This run uses the IHP SG13G2 PDK with a modified .lib file. The gates' delay, capacitance and power values were changed, so the results differ from those of the original IHP SG13G2. The other PDK files (.lef, .gds, wire RC) are unchanged.

## src/rtl/rvfi_mon_pkg.sv

```systemverilog
// rtl/rvfi_mon_pkg.sv - shared types and constants for the RVFI retire monitor
package rvfi_mon_pkg;

  typedef enum logic [1:0] {
    ST_IDLE = 2'd0,
    ST_RUN  = 2'd1,
    ST_FAIL = 2'd2
  } mon_state_e;

  localparam int         ORDER_W    = 64;
  localparam int         INSN_W     = 32;
  localparam logic [6:0] OPC_SYSTEM = 7'b1110011;

endpackage

```

## src/rtl/rvfi_mon_chan_check.sv

```systemverilog
// rtl/rvfi_mon_chan_check.sv - combinational completeness/order check for one retire channel
// Optional build macro: RVFI_MON_SYSTEM_SKIP_EN (SYSTEM opcodes exempt from completeness)
module rvfi_mon_chan_check
  import rvfi_mon_pkg::*;
#(
  parameter int CHAN = 0
) (
  input  logic               valid,
  input  logic               prev_valid,
  input  logic [ORDER_W-1:0] order,
  input  logic [ORDER_W-1:0] exp_base,
  input  logic [INSN_W-1:0]  insn,
  input  logic               trap,
  input  logic               spec_valid,
  input  logic               spec_trap,
  output logic               err_complete,
  output logic               err_order
);

`ifdef RVFI_MON_SYSTEM_SKIP_EN
  localparam bit SYSTEM_SKIP = 1'b1;
`else
  localparam bit SYSTEM_SKIP = 1'b0;
`endif

  logic is_system;
  logic unused_insn_hi;

  assign is_system      = (insn[6:0] == OPC_SYSTEM);
  assign unused_insn_hi = ^insn[INSN_W-1:7];

  // A retired non-trapping instruction must be one the ISA model also accepts.
  assign err_complete = valid && !trap && !(spec_valid && !spec_trap) && !(SYSTEM_SKIP && is_system);

  // Channels pack from 0 and each carries the next sequential order number.
  assign err_order = valid && (!prev_valid || (order != exp_base + ORDER_W'(CHAN)));

endmodule

```

## src/rtl/rvfi_retire_monitor.sv

```systemverilog
// rtl/rvfi_retire_monitor.sv - RVFI retirement completeness/ordering/liveness monitor (top)
// Optional build macro: RVFI_MON_SYSTEM_SKIP_EN (handled in rvfi_mon_chan_check)
module rvfi_retire_monitor
  import rvfi_mon_pkg::*;
#(
  parameter int NRET    = 2,
  parameter int TIMEOUT = 16
) (
  input  logic                      clk,
  input  logic                      reset,
  input  logic [NRET-1:0]           rvfi_valid,
  input  logic [ORDER_W*NRET-1:0]   rvfi_order,
  input  logic [INSN_W*NRET-1:0]    rvfi_insn,
  input  logic [NRET-1:0]           rvfi_trap,
  input  logic [NRET-1:0]           spec_valid,
  input  logic [NRET-1:0]           spec_trap,
  output logic                      err_complete,
  output logic                      err_order,
  output logic                      err_live,
  output logic [2:0]                err_chan,
  output logic [31:0]               retired,
  output logic [1:0]                mon_state
);

  mon_state_e         state, state_nx;
  logic [ORDER_W-1:0] exp_order, exp_order_nx;
  logic [31:0]        retired_nx;
  logic [31:0]        idle_cnt, idle_cnt_nx;
  logic               err_complete_nx, err_order_nx, err_live_nx;
  logic [2:0]         err_chan_nx;

  logic [NRET-1:0]    prev_valid, comp_err, ord_err;
  logic [3:0]         pop;
  logic [32:0]        ret_sum;
  logic               any_valid, live_hit;
  logic [2:0]         first_chan;

  always_comb begin
    prev_valid    = '1;
    for (int i = 1; i < NRET; i++) prev_valid[i] = rvfi_valid[i-1];
  end

  for (genvar g = 0; g < NRET; g++) begin : g_chan
    rvfi_mon_chan_check #(.CHAN(g)) u_chk (
      .valid        (rvfi_valid[g]),
      .prev_valid   (prev_valid[g]),
      .order        (rvfi_order[ORDER_W*g +: ORDER_W]),
      .exp_base     (exp_order),
      .insn         (rvfi_insn[INSN_W*g +: INSN_W]),
      .trap         (rvfi_trap[g]),
      .spec_valid   (spec_valid[g]),
      .spec_trap    (spec_trap[g]),
      .err_complete (comp_err[g]),
      .err_order    (ord_err[g])
    );
  end

  always_comb begin
    pop        = '0;
    first_chan = '0;
    for (int i = 0; i < NRET; i++) pop = pop + 4'(rvfi_valid[i]);
    // Scan downward so the lowest offending channel wins.
    for (int i = NRET - 1; i >= 0; i--) begin
      if (comp_err[i] || ord_err[i]) first_chan = 3'(i);
    end
  end

  assign any_valid = |rvfi_valid;
  assign ret_sum   = {1'b0, retired} + 33'(pop);
  assign live_hit  = (TIMEOUT != 0) && !any_valid && (idle_cnt == 32'(TIMEOUT - 1));

  always_comb begin
    state_nx        = state;
    exp_order_nx    = exp_order;
    retired_nx      = retired;
    idle_cnt_nx     = idle_cnt;
    err_complete_nx = err_complete;
    err_order_nx    = err_order;
    err_live_nx     = err_live;
    err_chan_nx     = err_chan;
    case (state)
      ST_IDLE: state_nx = ST_RUN;
      ST_RUN: begin
        exp_order_nx = exp_order + ORDER_W'(pop);
        retired_nx   = ret_sum[32] ? 32'hFFFF_FFFF : ret_sum[31:0];
        idle_cnt_nx  = (any_valid || TIMEOUT == 0) ? 32'd0 : idle_cnt + 32'd1;
        if ((|comp_err) || (|ord_err) || live_hit) begin
          state_nx        = ST_FAIL;
          err_complete_nx = |comp_err;
          err_order_nx    = |ord_err;
          err_live_nx     = live_hit;
          err_chan_nx     = first_chan;
        end
      end
      ST_FAIL: state_nx = ST_FAIL;
      default: state_nx = ST_IDLE;
    endcase
  end

  always_ff @(posedge clk) begin
    if (!reset) begin
      state        <= ST_IDLE;
      exp_order    <= '0;
      retired      <= '0;
      idle_cnt     <= '0;
      err_complete <= 1'b0;
      err_order    <= 1'b0;
      err_live     <= 1'b0;
      err_chan     <= '0;
    end else begin
      state        <= state_nx;
      exp_order    <= exp_order_nx;
      retired      <= retired_nx;
      idle_cnt     <= idle_cnt_nx;
      err_complete <= err_complete_nx;
      err_order    <= err_order_nx;
      err_live     <= err_live_nx;
      err_chan     <= err_chan_nx;
    end
  end

  assign mon_state = state;

endmodule

```

## config.mk

```make
export PLATFORM = ihp-sg13g2
export DESIGN_NAME = rvfi_retire_monitor
export DESIGN_NICKNAME = d
export VERILOG_FILES = /design/src/rtl/rvfi_mon_pkg.sv /design/src/rtl/rvfi_mon_chan_check.sv /design/src/rtl/rvfi_retire_monitor.sv
export SDC_FILE = /design/constraint.sdc
export NUM_CORES = 1
export LEC_CHECK = 0
export ABC_AREA = 0
export BUFFER_PORTS_ARGS = -buffer_cell sg13g2_buf_2
export CAP_MARGIN = 30
export CORE_AREA = 18 18 265 268
export CTS_BUF_LIST = sg13g2_buf_2 sg13g2_buf_4 sg13g2_buf_8
export DETAILED_ROUTE_END_ITERATION = 8
export DIE_AREA = 0 0 283 286
export GPL_TIMING_DRIVEN = 0
export LIB_FILES = /design/modified/sg13g2_stdcell_typ_1p20V_25C.lib
export SLEW_MARGIN = 20
export SYNTH_ARGS = -nofsm -noshare
export SYNTH_HDL_FRONTEND = slang
export SYNTH_SLANG_ARGS = --single-unit
```

## constraint.sdc

```tcl
create_clock -name clk -period 2.12 [get_ports clk]
set_input_delay 0.106 -clock clk [delete_from_list [all_inputs] [get_ports clk]]
set_output_delay 0.106 -clock clk [all_outputs]
set_load 0.02 [all_outputs]
```

## ihp-sg13g2_excerpts/config.mk

```make
# Excerpt of ihp-sg13g2/config.mk
# A value set with ?= is a default, which the design's own settings replace.
export DONT_USE_CELLS += \
sg13g2_lgcp_1 \
sg13g2_sighold \
sg13g2_slgcp_1 \
sg13g2_dfrbp_2
export MIN_ROUTING_LAYER    ?= Metal2
export MAX_ROUTING_LAYER    ?= Metal5
```

## ihp-sg13g2_excerpts/tech.lef

```lef
# Excerpt of ihp-sg13g2/lef/sg13g2_tech.lef
LAYER Metal1
  TYPE ROUTING ;
  DIRECTION HORIZONTAL ;
  PITCH 0.42 ;
  WIDTH 0.16 ;
END Metal1
LAYER Metal2
  TYPE ROUTING ;
  DIRECTION VERTICAL ;
  PITCH 0.48 ;
  WIDTH 0.20 ;
END Metal2
LAYER Metal3
  TYPE ROUTING ;
  DIRECTION HORIZONTAL ;
  PITCH 0.42 ;
  WIDTH 0.20 ;
END Metal3
LAYER Metal4
  TYPE ROUTING ;
  DIRECTION VERTICAL ;
  PITCH 0.48 ;
  WIDTH 0.20 ;
END Metal4
LAYER Metal5
  TYPE ROUTING ;
  DIRECTION HORIZONTAL ;
  PITCH 0.42 ;
  WIDTH 0.20 ;
END Metal5
# Excerpt of ihp-sg13g2/lef/sg13g2_stdcell.lef
SITE CoreSite
  CLASS CORE ;
  SIZE 0.48 BY 3.78 ;
END CoreSite
```

## ihp-sg13g2_excerpts/setRC.tcl

```tcl
# Excerpt of ihp-sg13g2/setRC.tcl
# kohm/um and pF/um, for estimates until the routed wires are extracted.
set_layer_rc -layer Metal2 -resistance 2.53519E-03 -capacitance 1.69121E-04
set_layer_rc -layer Metal3 -resistance 1.54329E-03 -capacitance 1.82832E-04
set_layer_rc -layer Metal4 -resistance 6.31424E-04 -capacitance 1.66454E-04
set_layer_rc -layer Metal5 -resistance 6.84051E-04 -capacitance 8.57431E-05
set_wire_rc -signal -resistance 2.07259E-03 -capacitance 1.73072E-04
set_wire_rc -clock -resistance 2.48603E-03 -capacitance 1.44812E-04
```

## ihp-sg13g2_excerpts/modified/cells.lib

```liberty
/* modified .lib (not the original values) */
/* Excerpt of the modified library that the flow read. It holds, for a selection of cell families,
   the type with the most instances after synthesis (run 1). Some cells of the worst setup path
   after synthesis (run 1) are included. Some of that path's arcs have their delay table, with only
   the index points near the path's slews and loads. Where several tables fit an arc's edges, the
   slowest sets its delay; tables that set no delay on this path are left out. Further tables are
   examples, with their first few index points only. Other cells, attributes and tables are omitted.
   */
/* /design/modified/sg13g2_stdcell_typ_1p20V_25C.lib (modified) */
library (sg13g2_stdcell_typ_1p20V_25C) {
  delay_model : table_lookup;
  capacitive_load_unit (1,pf);
  leakage_power_unit : "1pW";
  time_unit : "1ns";
  voltage_unit : "1V";
  input_threshold_pct_fall : 50;
  input_threshold_pct_rise : 50;
  nom_voltage : 1.2;
  output_threshold_pct_fall : 50;
  output_threshold_pct_rise : 50;
  slew_lower_threshold_pct_fall : 20;
  slew_lower_threshold_pct_rise : 20;
  slew_upper_threshold_pct_fall : 80;
  slew_upper_threshold_pct_rise : 80;
  power_lut_template (POWER_7x7ds1) {
    variable_1 : input_transition_time;
    variable_2 : total_output_net_capacitance;
  }
  lu_table_template (TIMING_DELAY_7x7ds1) {
    variable_1 : input_net_transition;
    variable_2 : total_output_net_capacitance;
  }
  power_lut_template (passive_POWER_7x1ds1) {
    variable_1 : input_transition_time;
  }
  cell (sg13g2_a21oi_1) {
    area : 9.072;
    cell_leakage_power : 121.346;
    pin (Y) {
      direction : "output";
      function : "!((A1*A2)+B1)";
      max_capacitance : 0.3;
    }
    pin (A1) {
      direction : "input";
      capacitance : 0.00259197;
    }
    pin (A2) {
      direction : "input";
      capacitance : 0.00262256;
    }
    pin (B1) {
      direction : "input";
      capacitance : 0.00247533;
    }
  }
  cell (sg13g2_a221oi_1) {
    area : 14.5152;
    pin (Y) {
      direction : "output";
      function : "!((A1*A2)+(B1*B2)+C1)";
      max_capacitance : 0.3;
      timing () {
        related_pin : "C1";
        timing_sense : negative_unate;
        timing_type : combinational;
        when : "(!A1 * !A2 * B1 * !B2)";
        cell_rise (TIMING_DELAY_7x7ds1) {
          index_1 ("0.0186, 0.0966, 0.174");
          index_2 ("0.001, 0.0234");
          values ( \
            "0.0401514, 0.150404", \
            "0.058894, 0.171719", \
            "0.0721327, 0.192883" \
          );
        }
      }
    }
    pin (A1) {
      direction : "input";
      capacitance : 0.00255123;
    }
    pin (A2) {
      direction : "input";
      capacitance : 0.00258212;
    }
    pin (B1) {
      direction : "input";
      capacitance : 0.0025151;
    }
    pin (B2) {
      direction : "input";
      capacitance : 0.00259771;
    }
    pin (C1) {
      direction : "input";
      capacitance : 0.00245607;
    }
  }
  cell (sg13g2_and2_1) {
    area : 9.072;
    cell_leakage_power : 103.208;
    pin (X) {
      direction : "output";
      function : "(A*B)";
      max_capacitance : 0.3;
    }
    pin (A) {
      direction : "input";
      capacitance : 0.00272054;
    }
    pin (B) {
      direction : "input";
      capacitance : 0.00271365;
    }
  }
  cell (sg13g2_and4_1) {
    area : 14.5152;
    pin (X) {
      direction : "output";
      function : "(A*B*C*D)";
      max_capacitance : 0.3;
      timing () {
        related_pin : "B";
        timing_sense : positive_unate;
        timing_type : combinational;
        cell_rise (TIMING_DELAY_7x7ds1) {
          index_1 ("0.0186, 0.0966, 0.174");
          index_2 ("0.001, 0.0234");
          values ( \
            "0.0803773, 0.132802", \
            "0.098939, 0.151543", \
            "0.113753, 0.167278" \
          );
        }
      }
    }
    pin (A) {
      direction : "input";
      capacitance : 0.00253565;
    }
    pin (B) {
      direction : "input";
      capacitance : 0.0026705;
    }
    pin (C) {
      direction : "input";
      capacitance : 0.00266557;
    }
    pin (D) {
      direction : "input";
      capacitance : 0.00267409;
    }
  }
  cell (sg13g2_buf_1) {
    area : 7.2576;
    cell_leakage_power : 79.4282;
    pin (X) {
      direction : "output";
      function : "A";
      max_capacitance : 0.3;
      timing () {
        related_pin : "A";
        timing_sense : positive_unate;
        timing_type : combinational;
        cell_fall (TIMING_DELAY_7x7ds1) {
          index_1 ("0.0186, 0.0966");
          index_2 ("0.001, 0.0234");
          values ( \
            "0.0526983, 0.107891", \
            "0.0854813, 0.142136" \
          );
        }
      }
    }
    pin (A) {
      direction : "input";
      capacitance : 0.00258026;
    }
  }
  cell (sg13g2_dfrbpq_1) {
    area : 48.9888;
    cell_leakage_power : 622.83;
    pin (Q) {
      direction : "output";
      function : "IQ";
      max_capacitance : 0.3;
      timing () {
        related_pin : "CLK";
        timing_sense : non_unate;
        timing_type : rising_edge;
        cell_rise (TIMING_DELAY_7x7ds1) {
          index_1 ("0.0186, 0.0966, 0.174");
          index_2 ("0.001, 0.0234");
          values ( \
            "0.0922241, 0.130718", \
            "0.114391, 0.153224", \
            "0.129536, 0.168297" \
          );
        }
      }
    }
    pin (CLK) {
      direction : "input";
      capacitance : 0.00221574;
      internal_power () {
        rise_power (passive_POWER_7x1ds1) {
          index_1 ("0.0186, 0.0966, 0.174");
          values ( \
            "0.00806416, 0.00778216, 0.00780144" \
          );
        }
      }
    }
    pin (D) {
      direction : "input";
      capacitance : 0.0011357;
    }
    pin (RESET_B) {
      direction : "input";
      capacitance : 0.00406933;
    }
    ff (IQ,IQN) {
      clear : "RESET_B'";
      clocked_on : "CLK";
      next_state : "D";
    }
  }
  cell (sg13g2_inv_1) {
    area : 5.4432;
    cell_leakage_power : 59.223;
    pin (Y) {
      direction : "output";
      function : "!(A)";
      max_capacitance : 0.3;
      timing () {
        related_pin : "A";
        timing_sense : negative_unate;
        timing_type : combinational;
        cell_rise (TIMING_DELAY_7x7ds1) {
          index_1 ("0.0186, 0.0966");
          index_2 ("0.001, 0.0234");
          values ( \
            "0.0217986, 0.0899907", \
            "0.0422234, 0.135022" \
          );
        }
      }
    }
    pin (A) {
      direction : "input";
      capacitance : 0.00235131;
    }
  }
  cell (sg13g2_mux2_1) {
    area : 18.144;
    cell_leakage_power : 187.218;
    pin (X) {
      direction : "output";
      function : "(!S*A0)+(S*A1)";
      max_capacitance : 0.3;
      timing () {
        related_pin : "S";
        timing_sense : negative_unate;
        timing_type : combinational;
        when : "(A0 * !A1)";
        cell_fall (TIMING_DELAY_7x7ds1) {
          index_1 ("0.0966, 0.174");
          index_2 ("0.001, 0.0234");
          values ( \
            "0.173712, 0.240377", \
            "0.195199, 0.261745" \
          );
        }
      }
    }
    pin (A0) {
      direction : "input";
      capacitance : 0.00311422;
    }
    pin (A1) {
      direction : "input";
      capacitance : 0.00323076;
    }
    pin (S) {
      direction : "input";
      capacitance : 0.00565635;
    }
  }
  cell (sg13g2_nand4_1) {
    area : 10.8864;
    cell_leakage_power : 74.1732;
    pin (Y) {
      direction : "output";
      function : "!(A*B*C*D)";
      max_capacitance : 0.3;
      timing () {
        related_pin : "C";
        timing_sense : negative_unate;
        timing_type : combinational;
        cell_fall (TIMING_DELAY_7x7ds1) {
          index_1 ("0.0186, 0.0966, 0.174");
          index_2 ("0.001, 0.0234");
          values ( \
            "0.0490976, 0.159411", \
            "0.0650008, 0.178003", \
            "0.0761131, 0.194165" \
          );
        }
      }
    }
    pin (A) {
      direction : "input";
      capacitance : 0.0024978;
    }
    pin (B) {
      direction : "input";
      capacitance : 0.002619;
    }
    pin (C) {
      direction : "input";
      capacitance : 0.00263529;
    }
    pin (D) {
      direction : "input";
      capacitance : 0.00260943;
    }
  }
  cell (sg13g2_nor2_1) {
    area : 7.2576;
    cell_leakage_power : 68.8265;
    pin (Y) {
      direction : "output";
      function : "!(A+B)";
      max_capacitance : 0.3;
      internal_power () {
        related_pin : "B";
        rise_power (POWER_7x7ds1) {
          index_1 ("0.0186, 0.0966");
          index_2 ("0.001, 0.0234");
          values ( \
            "0.00156733, 0.00186049", \
            "0.0015088, 0.00168276" \
          );
        }
      }
    }
    pin (A) {
      direction : "input";
      capacitance : 0.00261498;
    }
    pin (B) {
      direction : "input";
      capacitance : 0.00251039;
    }
  }
  cell (sg13g2_nor4_1) {
    area : 10.8864;
    pin (Y) {
      direction : "output";
      function : "!(A+B+C+D)";
      max_capacitance : 0.3;
      timing () {
        related_pin : "A";
        timing_sense : negative_unate;
        timing_type : combinational;
        cell_rise (TIMING_DELAY_7x7ds1) {
          index_1 ("0.0186, 0.0966");
          index_2 ("0.001, 0.0234, 0.039");
          values ( \
            "0.0799503, 0.263995, 0.390519", \
            "0.0974011, 0.281984, 0.408828" \
          );
        }
      }
    }
    pin (A) {
      direction : "input";
      capacitance : 0.0025686;
    }
    pin (B) {
      direction : "input";
      capacitance : 0.00258258;
    }
    pin (C) {
      direction : "input";
      capacitance : 0.0025562;
    }
    pin (D) {
      direction : "input";
      capacitance : 0.00243603;
    }
  }
  cell (sg13g2_o21ai_1) {
    area : 9.072;
    cell_leakage_power : 129.173;
    pin (Y) {
      direction : "output";
      function : "!((A1+A2)*B1)";
      max_capacitance : 0.3;
      timing () {
        related_pin : "A2";
        timing_sense : negative_unate;
        timing_type : combinational;
        cell_rise (TIMING_DELAY_7x7ds1) {
          index_1 ("0.0186, 0.0966");
          index_2 ("0.001, 0.0234");
          values ( \
            "0.0596535, 0.220691", \
            "0.0896553, 0.257032" \
          );
        }
      }
    }
    pin (A1) {
      direction : "input";
      capacitance : 0.00370871;
    }
    pin (A2) {
      direction : "input";
      capacitance : 0.00367466;
    }
    pin (B1) {
      direction : "input";
      capacitance : 0.00353059;
    }
  }
  cell (sg13g2_or2_1) {
    area : 9.072;
    cell_leakage_power : 85.0223;
    pin (X) {
      direction : "output";
      function : "(A+B)";
      max_capacitance : 0.3;
      timing () {
        related_pin : "A";
        timing_sense : positive_unate;
        timing_type : combinational;
        cell_rise (TIMING_DELAY_7x7ds1) {
          index_1 ("0.0186, 0.0966, 0.174");
          index_2 ("0.001, 0.0234");
          values ( \
            "0.0512937, 0.11133", \
            "0.0851127, 0.145625", \
            "0.106922, 0.168226" \
          );
        }
      }
    }
    pin (A) {
      direction : "input";
      capacitance : 0.00271563;
    }
    pin (B) {
      direction : "input";
      capacitance : 0.00252683;
    }
  }
  cell (sg13g2_tiehi) {
    area : 7.2576;
    cell_leakage_power : 41.2269;
    pin (L_HI) {
      direction : "output";
      function : "1";
    }
  }
  cell (sg13g2_xnor2_1) {
    area : 14.5152;
    cell_leakage_power : 200.61;
    pin (Y) {
      direction : "output";
      function : "!(A^B)";
      max_capacitance : 0.3;
      timing () {
        related_pin : "A";
        timing_sense : non_unate;
        timing_type : combinational;
        cell_rise (TIMING_DELAY_7x7ds1) {
          index_1 ("0.0186, 0.0966");
          index_2 ("0.001, 0.0234, 0.039");
          values ( \
            "0.041885, 0.14354, 0.212787", \
            "0.0630921, 0.168309, 0.237837" \
          );
        }
      }
      internal_power () {
        related_pin : "B";
        rise_power (POWER_7x7ds1) {
          index_1 ("0.0186, 0.0966");
          index_2 ("0.001, 0.0234");
          values ( \
            "0.00922741, 0.00918906", \
            "0.00883627, 0.00901914" \
          );
        }
      }
    }
    pin (A) {
      direction : "input";
      capacitance : 0.00421634;
    }
    pin (B) {
      direction : "input";
      capacitance : 0.00381623;
    }
  }
}
```

(results with the modified .lib)
The excerpt's cells in the synthesized netlist (run 1) --
Instances and area:
- xnor2_1 | count 181, area 2627.3 um2
- nor2_1 | count 162, area 1175.7 um2
- dfrbpq_1 | count 134, area 6564.5 um2
- nand4_1 | count 95, area 1034.2 um2
- a21oi_1 | count 55, area 499.0 um2
- buf_1 | count 42, area 304.8 um2
- o21ai_1 | count 30, area 272.2 um2
- nor4_1 | count 28, area 304.8 um2
- and2_1 | count 26, area 235.9 um2
- inv_1 | count 23, area 125.2 um2
- and4_1 | count 16, area 232.2 um2
- or2_1 | count 10, area 90.7 um2
- mux2_1 | count 9, area 163.3 um2
- a221oi_1 | count 4, area 58.1 um2
- tiehi | count 1, area 7.3 um2
- types not in the excerpt (19) | count 395, area 4350.7 um2
- total | count 1211, area 18045.8 um2

Worst setup path after synthesis (run 1), arc by arc --
No wires, ideal clock.
Launch: kind reg2reg, clock arrival at the launching flip-flop 0.0000 ns
Arc by arc:
- dfrbpq_1 | timing arc CLK -> Q, edges rise -> rise, input transition 0.0000 ns, load 0.0030 pF, arc delay 0.0904 ns, output arrival 0.0904 ns
- buf_2 | timing arc A -> X, edges rise -> rise, input transition 0.0147 ns, load 0.0257 pF, arc delay 0.0920 ns, output arrival 0.1824 ns
- nand4_1 | timing arc D -> Y, edges rise -> fall, input transition 0.0629 ns, load 0.0026 pF, arc delay 0.0682 ns, output arrival 0.2507 ns
- buf_1 | timing arc A -> X, edges fall -> fall, input transition 0.0447 ns, load 0.0177 pF, arc delay 0.1053 ns, output arrival 0.3559 ns
- nor4_1 | timing arc A -> Y, edges fall -> rise, input transition 0.0636 ns, load 0.0057 pF, arc delay 0.1288 ns, output arrival 0.4847 ns
- mux2_1 | timing arc S -> X, edges rise -> fall, input transition 0.1103 ns, load 0.0031 pF, arc delay 0.1837 ns, output arrival 0.6684 ns
- mux2_1 | timing arc A0 -> X, edges fall -> fall, input transition 0.0359 ns, load 0.0024 pF, arc delay 0.1099 ns, output arrival 0.7783 ns
- a221oi_1 | timing arc C1 -> Y, edges fall -> rise, input transition 0.0341 ns, load 0.0027 pF, arc delay 0.0523 ns, output arrival 0.8306 ns
- and4_1 | timing arc B -> X, edges rise -> rise, input transition 0.0688 ns, load 0.0027 pF, arc delay 0.0964 ns, output arrival 0.9270 ns
- nand4_1 | timing arc C -> Y, edges rise -> fall, input transition 0.0241 ns, load 0.0061 pF, arc delay 0.0753 ns, output arrival 1.0022 ns
- o21ai_1 | timing arc A2 -> Y, edges fall -> rise, input transition 0.0673 ns, load 0.0076 pF, arc delay 0.1270 ns, output arrival 1.1292 ns
- a21o_1 | timing arc A2 -> X, edges rise -> rise, input transition 0.1182 ns, load 0.0049 pF, arc delay 0.0905 ns, output arrival 1.2197 ns
- a21o_1 | timing arc A1 -> X, edges rise -> rise, input transition 0.0244 ns, load 0.0011 pF, arc delay 0.0554 ns, output arrival 1.2750 ns
End of the path: arrival 1.2750 ns, required time 2.0529 ns, setup slack 0.7779 ns

(results with the modified .lib)
==> results by group, run 1 <==
Synthesis
  – Top_reg_cell synth: dfrbpq_1
  – Post-synth design cell area: approximately 18000 µm²
  – Register area share after synthesis: 36.4%
  – Synthesized flop and latch total: 134
  – Synth top area cells: dfrbpq_1 (36%), xnor2_1 (15%), nor2_1 (6.5%), xor2_1 (6.3%), nand4_1 (5.7%)
  – Yosys warnings: 1
  – Area leader, netlist: dfrbpq_1
  – Syn avg cell area: 14.9 µm²
  – Count leader, synth: xnor2_1
  – Top cells by count, synth: xnor2_1 (181), nor2_1 (162), dfrbpq_1 (134)
  – Share of the synthesized area in the top cell type: 36.4%
  – Cell variety after synth: 34
  – Syn Inst Count: approximately 1200

STA
  – Final worst-path cycle share: 93.3%
  – Setup TNS Final: 0 ps
  – FMAX: just over 500 MHz
  – Minimum clock period after layout: 1980 ps
  – Clk_skew: 8.49 ps
  – Slew Limit Fails: 0
  – Transition time of the tightest slew-check pin: 417 ps
  – Final hold vios: 0
  – Unrepaired setup endpoints after global routing: false
  – Max-fanout violation count: 1
  – Hold slack final: 31.2 ps
  – Final-report setup violation count: 0
  – Rel. slew slack: 83.4%

Setup path
  – Worst r2r dst: err_chan[0]$_SDFFE_PN0P_
  – Setup crit end kind: register
  – Register-to-Register Path Depth: 12
  – Worst r2r src: exp_order[39]$_SDFFE_PN0P_
  – Crit Path Class: reg2reg
  – R2R setup slack: 140 ps
  – Setup crit start kind: register
  – Crit Path Max Fanout: 8
  – Crit path from: exp_order[39]$_SDFFE_PN0P_
  – Crit path required time: 2360 ps
  – Critical Path AT: 2220 ps
  – Critical Path Sink: err_chan[0]$_SDFFE_PN0P_

Finish
  – Diode count: 0
  – Final nets: approximately 1800
  – Layout Cells excl Fill: 1614
  – Final core occ: about 36%
  – Layout area overhead: 22.5%
  – Share of layout cells above drive strength 1: 17.9%

Clock network
  – H-tree Lvls: 5
  – CTS buffer count: 49
  – Postcts setup bufs: 0
  – CTS tree: built
  – CTS max path bufs: 3
  – Reg clk slew, reported paths: 20 ps
  – Worst skew pair latency: 320 ps
  – Root Buffer: buf_8
  – Clock sinks: 134

GRT
  – Initial antenna violation count: 0
  – GRT overflow: 0
  – Number of global-route vias before repair: 9831
  – Largest net degree at the start of global routing: 17
  – All-Layer GR Usage: under 10%
  – First-pass GRT wire length: 75600 µm

Routing
  – Metal3 routed WL: around 23000 µm
  – Via count: 9799
  – Drt wl/cell: 32.6 µm
  – Pre-antenna DRT Iters: 5
  – DR DRC count: 0
  – Wire length on Metal2: 26400 µm
  – Post-detailed-routing wire length: 52600 µm
  – Initial drt markers: 672
  – DR WL Metal4: roughly 3600 µm
  – Antenna Nets Post-Route: 0
  – Routed vias/inst: 6.07

Floorplanning
  – Initial core utilization: 29.8%
  – Core area: 60600 µm²
  – Die height: 286 µm
  – I/O Pins: about 240
  – Tap cells: 0
  – Area of the die: slightly above 80000 µm²
  – Die X: between 200 and 300 µm
  – Row Count: 65

Outcome
  – Violated checks: max-fanout violations
  – Run status: complete, but fails checks

Flow run
  – Max_cap viols: 0

Hold path
  – Worst hold path type: in2reg

Pwr
  – Peak VDD IR: 4.26 mV
  – LEAKAGE: 1820 nW
  – Power per cell area: 227 nW/µm²

Placement
  – Dpl cells: 1557
  – Input/output buffers: 172
  – Hpwl dp: 43600 µm
  – RD Place Congestion: 0.573
[kinds of logic after synthesis]
kind of cell	Yosys count	share of synthesized area [%]
other cells	2	0.0804
xor+xnor	259	20.8
compound gates	106	5.73
mux	9	0.905
flops	134	36.4
buf+inv	118	5.91
simple gates	583	30.2
[final cells by class]
| type | count | area [µm²] |
|---|---|---|
| sequential | 134 | 6560 |
| clock buffer | 49 | 1160 |
| timing repair buffer | 214 | 1890 |
| fill | 4024 | 38500 |
| inverter | 23 | 125 |
| clock inverter | 6 | 32.7 |
| tie | 136 | 987 |
| multi-input combinational | 957 | 10400 |
| buffer | 95 | 942 |
[where the power goes]
group	switching, mW	internal (mW)
registers	0.0118	2.52
logic	0.238	0.160
clock network	0.876	1.22
[through the flow]
step | instance area (µm²) | worst slack, ps | total power [mW]
floorplan | 19000 | 778 | 2.75
global placement | 20600 | 259 | 2.93
detailed placement | 20900 | 93.5 | 2.94
CTS | 22100 | 82.8 | 5.05
global route | 22100 | 0.399 | 5.23
finish | 22100 | 141 | 5.03
[repair_timing]
action                                  4_1_cts  5_1_grt
endpoints found under the hold margin         1        0
endpoints found under the setup margin        0       24
hold buffers                                  2        0
resized for setup                             0        2
[metal layers]
| metal | share of wire (%) | track usage [%] | up-vias |
|---|---|---|---|
| Metal5 | 0.017 | 0 | - |
| Metal4 | 6.8 | 0.866 | 2 |
| Metal3 | 43 | 13.0 | 420 |
| Metal2 | 50 | 20.9 | 4468 |
| Metal1 | - | - | 4909 |
[registers in the layout, indices dropped and copies added, names as in the netlist]
name,count
err_order,1
err_chan,1
idle_cnt,32
err_complete,1
exp_order,64
retired,32
err_live,1
mon_state,2
[placed cells by master, fill, tap and decap left out, types with 11 or more instances in the layout]
cell      instances
buf_2           209
xnor2_1         181
nor2_1          162
dfrbpq_1        134
tiehi           134
nand4_1          95
buf_1            81
xor2_1           78
nand2_1          78
buf_8            56
a21oi_1          55
nand3_1          47
nor3_1           40
o21ai_1          30
inv_1            29
nor4_1           27
and2_1           26
nand2b_1         21
and4_1           16
and3_1           13
nor2b_1          11
[worst min-delay path by stage]
| stage | from | end | slack (ps) | depth (start not counted) |
|---|---|---|---|---|
| after floorplan | exp_order[37]$_SDFFE_PN0P_ | exp_order[37]$_SDFFE_PN0P_ | 170 | 2 |
| after global placement | err_order$_SDFFE_PN0P_ | err_order$_SDFFE_PN0P_ | 190 | 2 |
| after detailed placement | err_order$_SDFFE_PN0P_ | err_order$_SDFFE_PN0P_ | 190 | 2 |
| after CTS | reset | err_complete$_SDFFE_PN0P_ | 9 | 3 |
| after global routing | reset | retired[27]$_SDFFE_PN0P_ | 20 | 3 |
| final | reset | err_live$_SDFFE_PN0P_ | 30 | 3 |
[worst max-delay path, cell delays in order, from the launching register on]
cell and delay, ps:
dfrbpq_1 100, buf_4 90, buf_1 220, nand4_1 180
nor4_2 150, nand4_1 190, mux2_1 180, o21ai_1 110
a22oi_1 160, nand4_1 170, o21ai_1 180, a21o_1 110
a21o_1 70
Power figures use the tool's default switching activity.
==> run 2: changes to the inputs <==
--- a/config.mk
+++ b/config.mk
@@ -9,11 +9,12 @@
 export BUFFER_PORTS_ARGS = -buffer_cell sg13g2_buf_2
 export CAP_MARGIN = 30
 export CORE_AREA = 18 18 265 268
-export CTS_BUF_LIST = sg13g2_buf_2 sg13g2_buf_4 sg13g2_buf_8
+export CTS_BUF_LIST = sg13g2_buf_2
 export DETAILED_ROUTE_END_ITERATION = 8
 export DIE_AREA = 0 0 283 286
 export GPL_TIMING_DRIVEN = 0
 export LIB_FILES = /design/modified/sg13g2_stdcell_typ_1p20V_25C.lib
+export SKIP_LAST_GASP = 1
 export SLEW_MARGIN = 20
 export SYNTH_ARGS = -nofsm -noshare
 export SYNTH_HDL_FRONTEND = slang
(results with the modified .lib)
==> run 2 against run 1 <==
Compared with the run above:
- power decreased by 22%
- critical endpoint unchanged
- worst hold slack improved by 14 ps
- first-iteration DRC count decreased by 15%
- cell area decreased by 2.7%
- largest cell class unchanged
- via count increased by 0.66%
- maximum frequency decreased by 0.78%
- the flow still finishes with violations (max-fanout violations)
==> results by group, run 2 (synthesis gave the netlist of run 1 again) <==
Outcome
  – Run status: complete, but fails checks
  – Violated checks: max-fanout violations

Clock network
  – CTS tree: built
  – Clock sinks: 134
  – Root Buffer: buf_2
  – H-tree Lvls: 5
  – Worst skew pair latency: 460 ps
  – CTS max path bufs: 3
  – Reg clk slew, reported paths: 60 ps
  – CTS buffer count: 49

GRT
  – First-pass GRT wire length: 75600 µm
  – Largest net degree at the start of global routing: 17
  – Metal4 Use GR: 0.904%
  – GRT overflow: 0
  – Global routing's busiest layer: Metal2
  – Initial antenna violation count: 1
  – Grt Metal2 use: approximately a fifth
  – Metal3 Track Usage GR: 12.8%
  – Number of global-route vias before repair: 9848
  – All-Layer GR Usage: 8.44%

Routing
  – DR DRC count: 0
  – Routed vias/inst: around 6.1
  – Wire length on Metal2: 26800 µm
  – Metal3 routed WL: around 22000 µm
  – DR WL Metal4: 3330 µm
  – Drt wl/cell: 32.5 µm
  – Pre-antenna DRT Iters: 5
  – Post-detailed-routing wire length: 52800 µm
  – Antenna Nets Post-Route: 0
  – Via count: 9864
  – Initial drt markers: 569

STA
  – Final hold vios: 0
  – Clk_skew: ~30 ps
  – Transition time of the tightest slew-check pin: around 400 ps
  – Minimum clock period after layout: 1990 ps
  – Slew Limit Fails: 0
  – FMAX: between 500 and 600 MHz
  – Hold slack final: 45.4 ps
  – Setup TNS Final: 0 ps
  – Max-fanout violation count: 1
  – Final-report setup violation count: 0
  – Unrepaired setup endpoints after global routing: false
  – Rel. slew slack: around 84%
  – Final worst-path cycle share: 94.1%

Setup path
  – Setup crit start kind: register
  – Crit Path Max Fanout: 8
  – Crit path required time: 2490 ps
  – Setup crit end kind: register
  – Critical Path AT: approximately 2400 ps
  – Crit Path Class: reg2reg

Floorplanning
  – Area of the die: 80900 µm²
  – Initial core utilization: around 30%
  – Tap cells: 0
  – Die height: 286 µm
  – Row Count: 65
  – Core area: 60600 µm²
  – I/O Pins: 242
  – Die X: 283 µm

Finish
  – Share of layout cells above drive strength 1: 17.8%
  – Largest register by flop count: exp_order
  – Top flop regs: exp_order x64, idle_cnt x32, retired x32
  – Most common cell after layout, fill and taps aside: buf_2
  – Diode count: 0
  – Final nets: around 1800
  – Layout area overhead: 19.2%
  – Max reg flops: 64
  – Commonest cells after routing, fill and taps aside: buf_2 (257), xnor2_1 (181), nor2_1 (162)
  – Design Area, Final: between 20000 and 25000 µm²

Flow run
  – Max_cap viols: 0

Placement
  – RD Place Congestion: approximately 0.57
  – Hpwl dp: around 44000 µm
  – Placement Cell Area: 20900 µm²
  – Input/output buffers: 172

Hold path
  – Worst hold path type: in2reg

Pwr
  – Power per cell area: between 150 and 200 nW/µm²
  – Peak VDD IR: 4.18 mV
  – LEAKAGE: 1830 nW
run 2: changes by cell type in the layout (fill, tap and decap cells not counted):
| cell | previous run | this run |
|---|---|---|
| dlygate4sd3_1 | 2 | 8 |
| buf_1 | 81 | 82 |
| buf_4 | 10 | 11 |
| buf_2 | 209 | 257 |
| buf_8 | 56 | 7 |
run 2: critical path: stages, from the launching register on:
cell	delay, ps
dfrbpq_1	120
buf_8	80
nand4_1	90
buf_4	110
nor3_2	160
buf_4	160
buf_1	210
nand2_1	100
o21ai_1	110
nand4_1	110
nor4_1	100
nand4_1	190
o21ai_1	200
a21o_1	110
a21o_1	60
run 2: worst paths after layout:
| check | from | endpoint | depth (start not counted) | slack (ps) |
|---|---|---|---|---|
| setup reg to reg | exp_order[2]$_SDFFE_PN0P_ | err_chan[0]$_SDFFE_PN0P_ | 14 | 130 |
| hold / removal | rvfi_order[47] | err_chan[0]$_SDFFE_PN0P_ | 8 | 50 |
| hold reg to reg | err_order$_SDFFE_PN0P_ | err_order$_SDFFE_PN0P_ | 2 | 200 |
| setup / recovery | exp_order[2]$_SDFFE_PN0P_ | err_chan[0]$_SDFFE_PN0P_ | 14 | 130 |
run 2: power by group:
| part | total (mW) | internal, mW | switching [mW] |
|---|---|---|---|
| logic | 0.403 | 0.165 | 0.238 |
| registers | 2.51 | 2.50 | 0.0119 |
| clock network | 0.992 | 0.333 | 0.658 |
| total | 3.90 | 3.00 | 0.907 |
run 2: repair_timing:
action                                  in CTS  in global routing
setup buffers                                0                  1
hold buffers                                 8                  0
endpoints found under the setup margin       0                  6
endpoints found under the hold margin       20                  0
gates resized for setup                      0                  1
run 2: per-stage QoR:
stage	power, mW	cells	util [%]	worst slack (ps)
2_1_floorplan	2.75	1345	-	778
3_3_place_gp	2.93	1517	33.9	259
3_5_place_dp	2.94	1557	34.4	93.5
4_1_cts	3.91	1620	35.4	72.3
5_1_grt	4.07	1621	35.5	5.48
6_report	3.90	1621	35.5	126
run 2: per-layer routing:
layer | part of all wire [%] | vias up
Metal2 | 51 | 4525
Metal5 | 0.37 | -
Metal3 | 43 | 409
Metal4 | 6.3 | 19
Metal1 | - | 4911
run 2: layout make-up:
class                      count  area, µm²
buffer                        95        942
clock buffer                  49        445
clock inverter                 6       32.7
fill                        4070      39100
inverter                      23        125
multi-input combinational    957      10400
sequential                   134       6560
tie                          136        987
timing repair buffer         221       2000
==> run 3: changes to the inputs <==
--- a/config.mk
+++ b/config.mk
@@ -8,12 +8,13 @@
 export ABC_AREA = 0
 export BUFFER_PORTS_ARGS = -buffer_cell sg13g2_buf_2
 export CAP_MARGIN = 30
-export CORE_AREA = 18 18 265 268
+export CORE_AREA = 18 18 288 291
 export CTS_BUF_LIST = sg13g2_buf_2
 export DETAILED_ROUTE_END_ITERATION = 8
-export DIE_AREA = 0 0 283 286
+export DIE_AREA = 0 0 306 309
 export GPL_TIMING_DRIVEN = 0
 export LIB_FILES = /design/modified/sg13g2_stdcell_typ_1p20V_25C.lib
+export SETUP_SLACK_MARGIN = 0.3
 export SKIP_LAST_GASP = 1
 export SLEW_MARGIN = 20
 export SYNTH_ARGS = -nofsm -noshare
(results with the modified .lib)
==> run 3 against run 2 <==
Compared with the run above:
- the run still ends with max-fanout violations unresolved
- die area rose by 17%
- register-to-register slack better by 200 ps
- combinational power grew 5.2%
- clock skew increased by 17 ps
- critical path type unchanged
- critical endpoint unchanged
==> results by group, run 3 (synthesis gave the netlist of run 1 again) <==
Placement
  – Hpwl dp: 46100 µm
  – RD Place Congestion: 0.556
  – Placement Cell Area: between 20000 and 25000 µm²
  – Input/output buffers: roughly 170
  – Post-Place Setup Slack: 127 ps

Finish
  – Fillers: 4915
  – Commonest cells after routing, fill and taps aside: buf_2 (276), xnor2_1 (181), nor2_1 (161)
  – Max reg flops: 64
  – Final nets: between 1500 and 2000
  – Share of layout cells above drive strength 1: between 20% and 30%
  – Top flop regs: exp_order x64, idle_cnt x32, retired x32
  – Design Area, Final: 22000 µm²
  – Most common cell after layout, fill and taps aside: buf_2
  – Multi-input gate area: between 10000 and 15000 µm²
  – Diode count: 0
  – Largest register by flop count: exp_order
  – Register area: 6570 µm²
  – Final core occ: 30.3%
  – Layout area overhead: 21.6%

Floorplanning
  – Row Count: approximately 70
  – I/O Pins: 242
  – Core area: 72400 µm²
  – Die height: 309 µm
  – Initial core utilization: between 20% and 30%
  – Area of the die: 94600 µm²
  – Die X: between 300 and 400 µm
  – Tap cells: 0

Hold path
  – Worst hold path type: in2reg

Pwr
  – Clk pwr share: 25.7%
  – Combinational power share: between 10% and 20%
  – LEAKAGE: about 2300 nW
  – Sequential Power Share: 63.6%
  – Peak VDD IR: 3.50 mV
  – Switching Fraction: 23.9%
  – Switch Pwr: 0.942 mW
  – Power per cell area: approximately 180 nW/µm²
  – P_int: roughly 3 mW

STA
  – Final hold vios: 0
  – Rel. slew slack: about nine tenths
  – Slew Limit Fails: 0
  – Transition time of the tightest slew-check pin: between 200 and 300 ps
  – Clk_skew: 46.5 ps
  – Final worst-path cycle share: between 80% and 90%
  – FMAX: 558 MHz
  – Final setup margin: 326 ps
  – Minimum clock period after layout: 1790 ps
  – Unrepaired setup endpoints after global routing: true
  – Final-report setup violation count: 0
  – Max-fanout violation count: 1
  – Hold slack final: around 34 ps
  – Setup TNS Final: 0 ps

GRT
  – GRT overflow: 0
  – Initial antenna violation count: 1
  – Largest net degree at the start of global routing: 17
  – Number of global-route vias before repair: 9765
  – All-Layer GR Usage: 7.47%
  – First-pass GRT wire length: 77600 µm

Clock network
  – Worst skew pair latency: about 470 ps
  – H-tree Lvls: 5
  – Root Buffer: buf_2
  – CTS max path bufs: 3
  – Clock sinks: 134
  – CTS buffer count: 49
  – CTS tree: built
  – Reg clk slew, reported paths: 90 ps

Setup path
  – Setup crit start kind: register
  – Crit Path Class: reg2reg
  – Cell mode on critical path: nand4_1
  – CP Buf/Inv Count: 2
  – Max stage delay cell, worst path: nor4_2
  – Max stage delay on crit path: 240 ps
  – Crit Path Max Fanout: 8
  – Setup crit end kind: register
  – Crit path required time: 2490 ps
  – CP cell instances: buf_2 -> buf_4 -> nand4_1 -> nor4_2 -> nand4_1 -> xnor2_1 -> and4_1 -> and4_1 -> nand4_1 -> o21ai_1 -> a21o_2 -> a21o_1
  – Worst path top cell family by delay: simple AND/OR/NAND/NOR gates
  – Critical Path AT: 2160 ps

Routing
  – Drt wl/cell: 33.7 µm
  – Routed vias/inst: 6.16
  – Initial drt markers: 826
  – Via count: 10105
  – Post-detailed-routing wire length: 55300 µm
  – Antenna Nets Post-Route: 0
  – Pre-antenna DRT Iters: 5
  – DR DRC count: 0

Outcome
  – Run status: complete, but fails checks
  – Violated checks: max-fanout violations

Flow run
  – Max_cap viols: 0
run 3: changes by cell type in the layout (fill, tap and decap cells not counted), moves of 2 or more:
cell	delta
buf_1	-15
buf_2	+19
buf_4	+7
buf_8	+3
dlygate4sd3_1	+5
nand2_1	-2
nand2_2	+2
nor3_1	-2
nor3_2	+2
nor4_1	-5
nor4_2	+5
run 3: routing by layer:
metal | vias up | track usage, % | wire length [µm]
Metal1 | 4942 | - | -
Metal2 | 4589 | 19.1 | 28300
Metal3 | 554 | 10.7 | 21800
Metal4 | 20 | 1.07 | 5010
Metal5 | - | 0 | 125
run 3: what timing repair did:
| item | CTS | global route |
|---|---|---|
| pin swaps | 5 | 16 |
| setup buffers | 4 | 12 |
| endpoints found under the setup margin | 10 | 6 |
| hold buffers | 8 | 5 |
| hold endpoints to repair | 19 | 1 |
| resized for setup | 13 | 42 |
run 3: through the flow:
| step | std cells | power (mW) |
|---|---|---|
| after global routing | 1641 | 4.11 |
| after detailed placement | 1557 | 2.96 |
| after floorplan | 1345 | 2.75 |
| after global placement | 1517 | 2.94 |
| final | 1641 | 3.94 |
| after CTS | 1624 | 3.94 |
run 3: final cells by class:
| cell class | count | area share, % |
|---|---|---|
| clock inverters | 6 | 0.149 |
| flip-flops and latches | 134 | 29.9 |
| inverters | 23 | 0.570 |
| plain buffers | 95 | 4.44 |
| clock buffers | 49 | 2.03 |
| tie cells | 136 | 4.50 |
| repair buffers | 241 | 10.6 |
| multi-input cells | 957 | 47.8 |
run 3: worst register-to-register path: stages (launching register included):
cell	delay, ps
dfrbpq_1	120
buf_2	100
buf_4	130
nand4_1	120
nor4_2	240
nand4_1	110
xnor2_1	140
and4_1	150
and4_1	100
nand4_1	130
o21ai_1	200
a21o_2	120
a21o_1	60
run 3: power groups by stage:
stage / clock (mW) / combinational, mW / sequential, mW
2_1_floorplan: 0 / 0.196 / 2.55
3_3_place_gp: 0 / 0.391 / 2.55
3_5_place_dp: 0 / 0.406 / 2.55
4_1_cts: 1.02 / 0.416 / 2.51
5_1_grt: 1.14 / 0.467 / 2.50
6_report: 1.01 / 0.424 / 2.51
run 3: final timing paths:
path | end | cells after the start | startpoint | slack [ps]
hold reg to reg | err_order$_SDFFE_PN0P_ | 2 | err_order$_SDFFE_PN0P_ | 200
setup reg to reg | err_chan[0]$_SDFFE_PN0P_ | 12 | exp_order[23]$_SDFFE_PN0P_ | 330
setup / recovery | err_chan[0]$_SDFFE_PN0P_ | 12 | exp_order[23]$_SDFFE_PN0P_ | 330
hold / removal | err_chan[0]$_SDFFE_PN0P_ | 6 | spec_trap[1] | 30
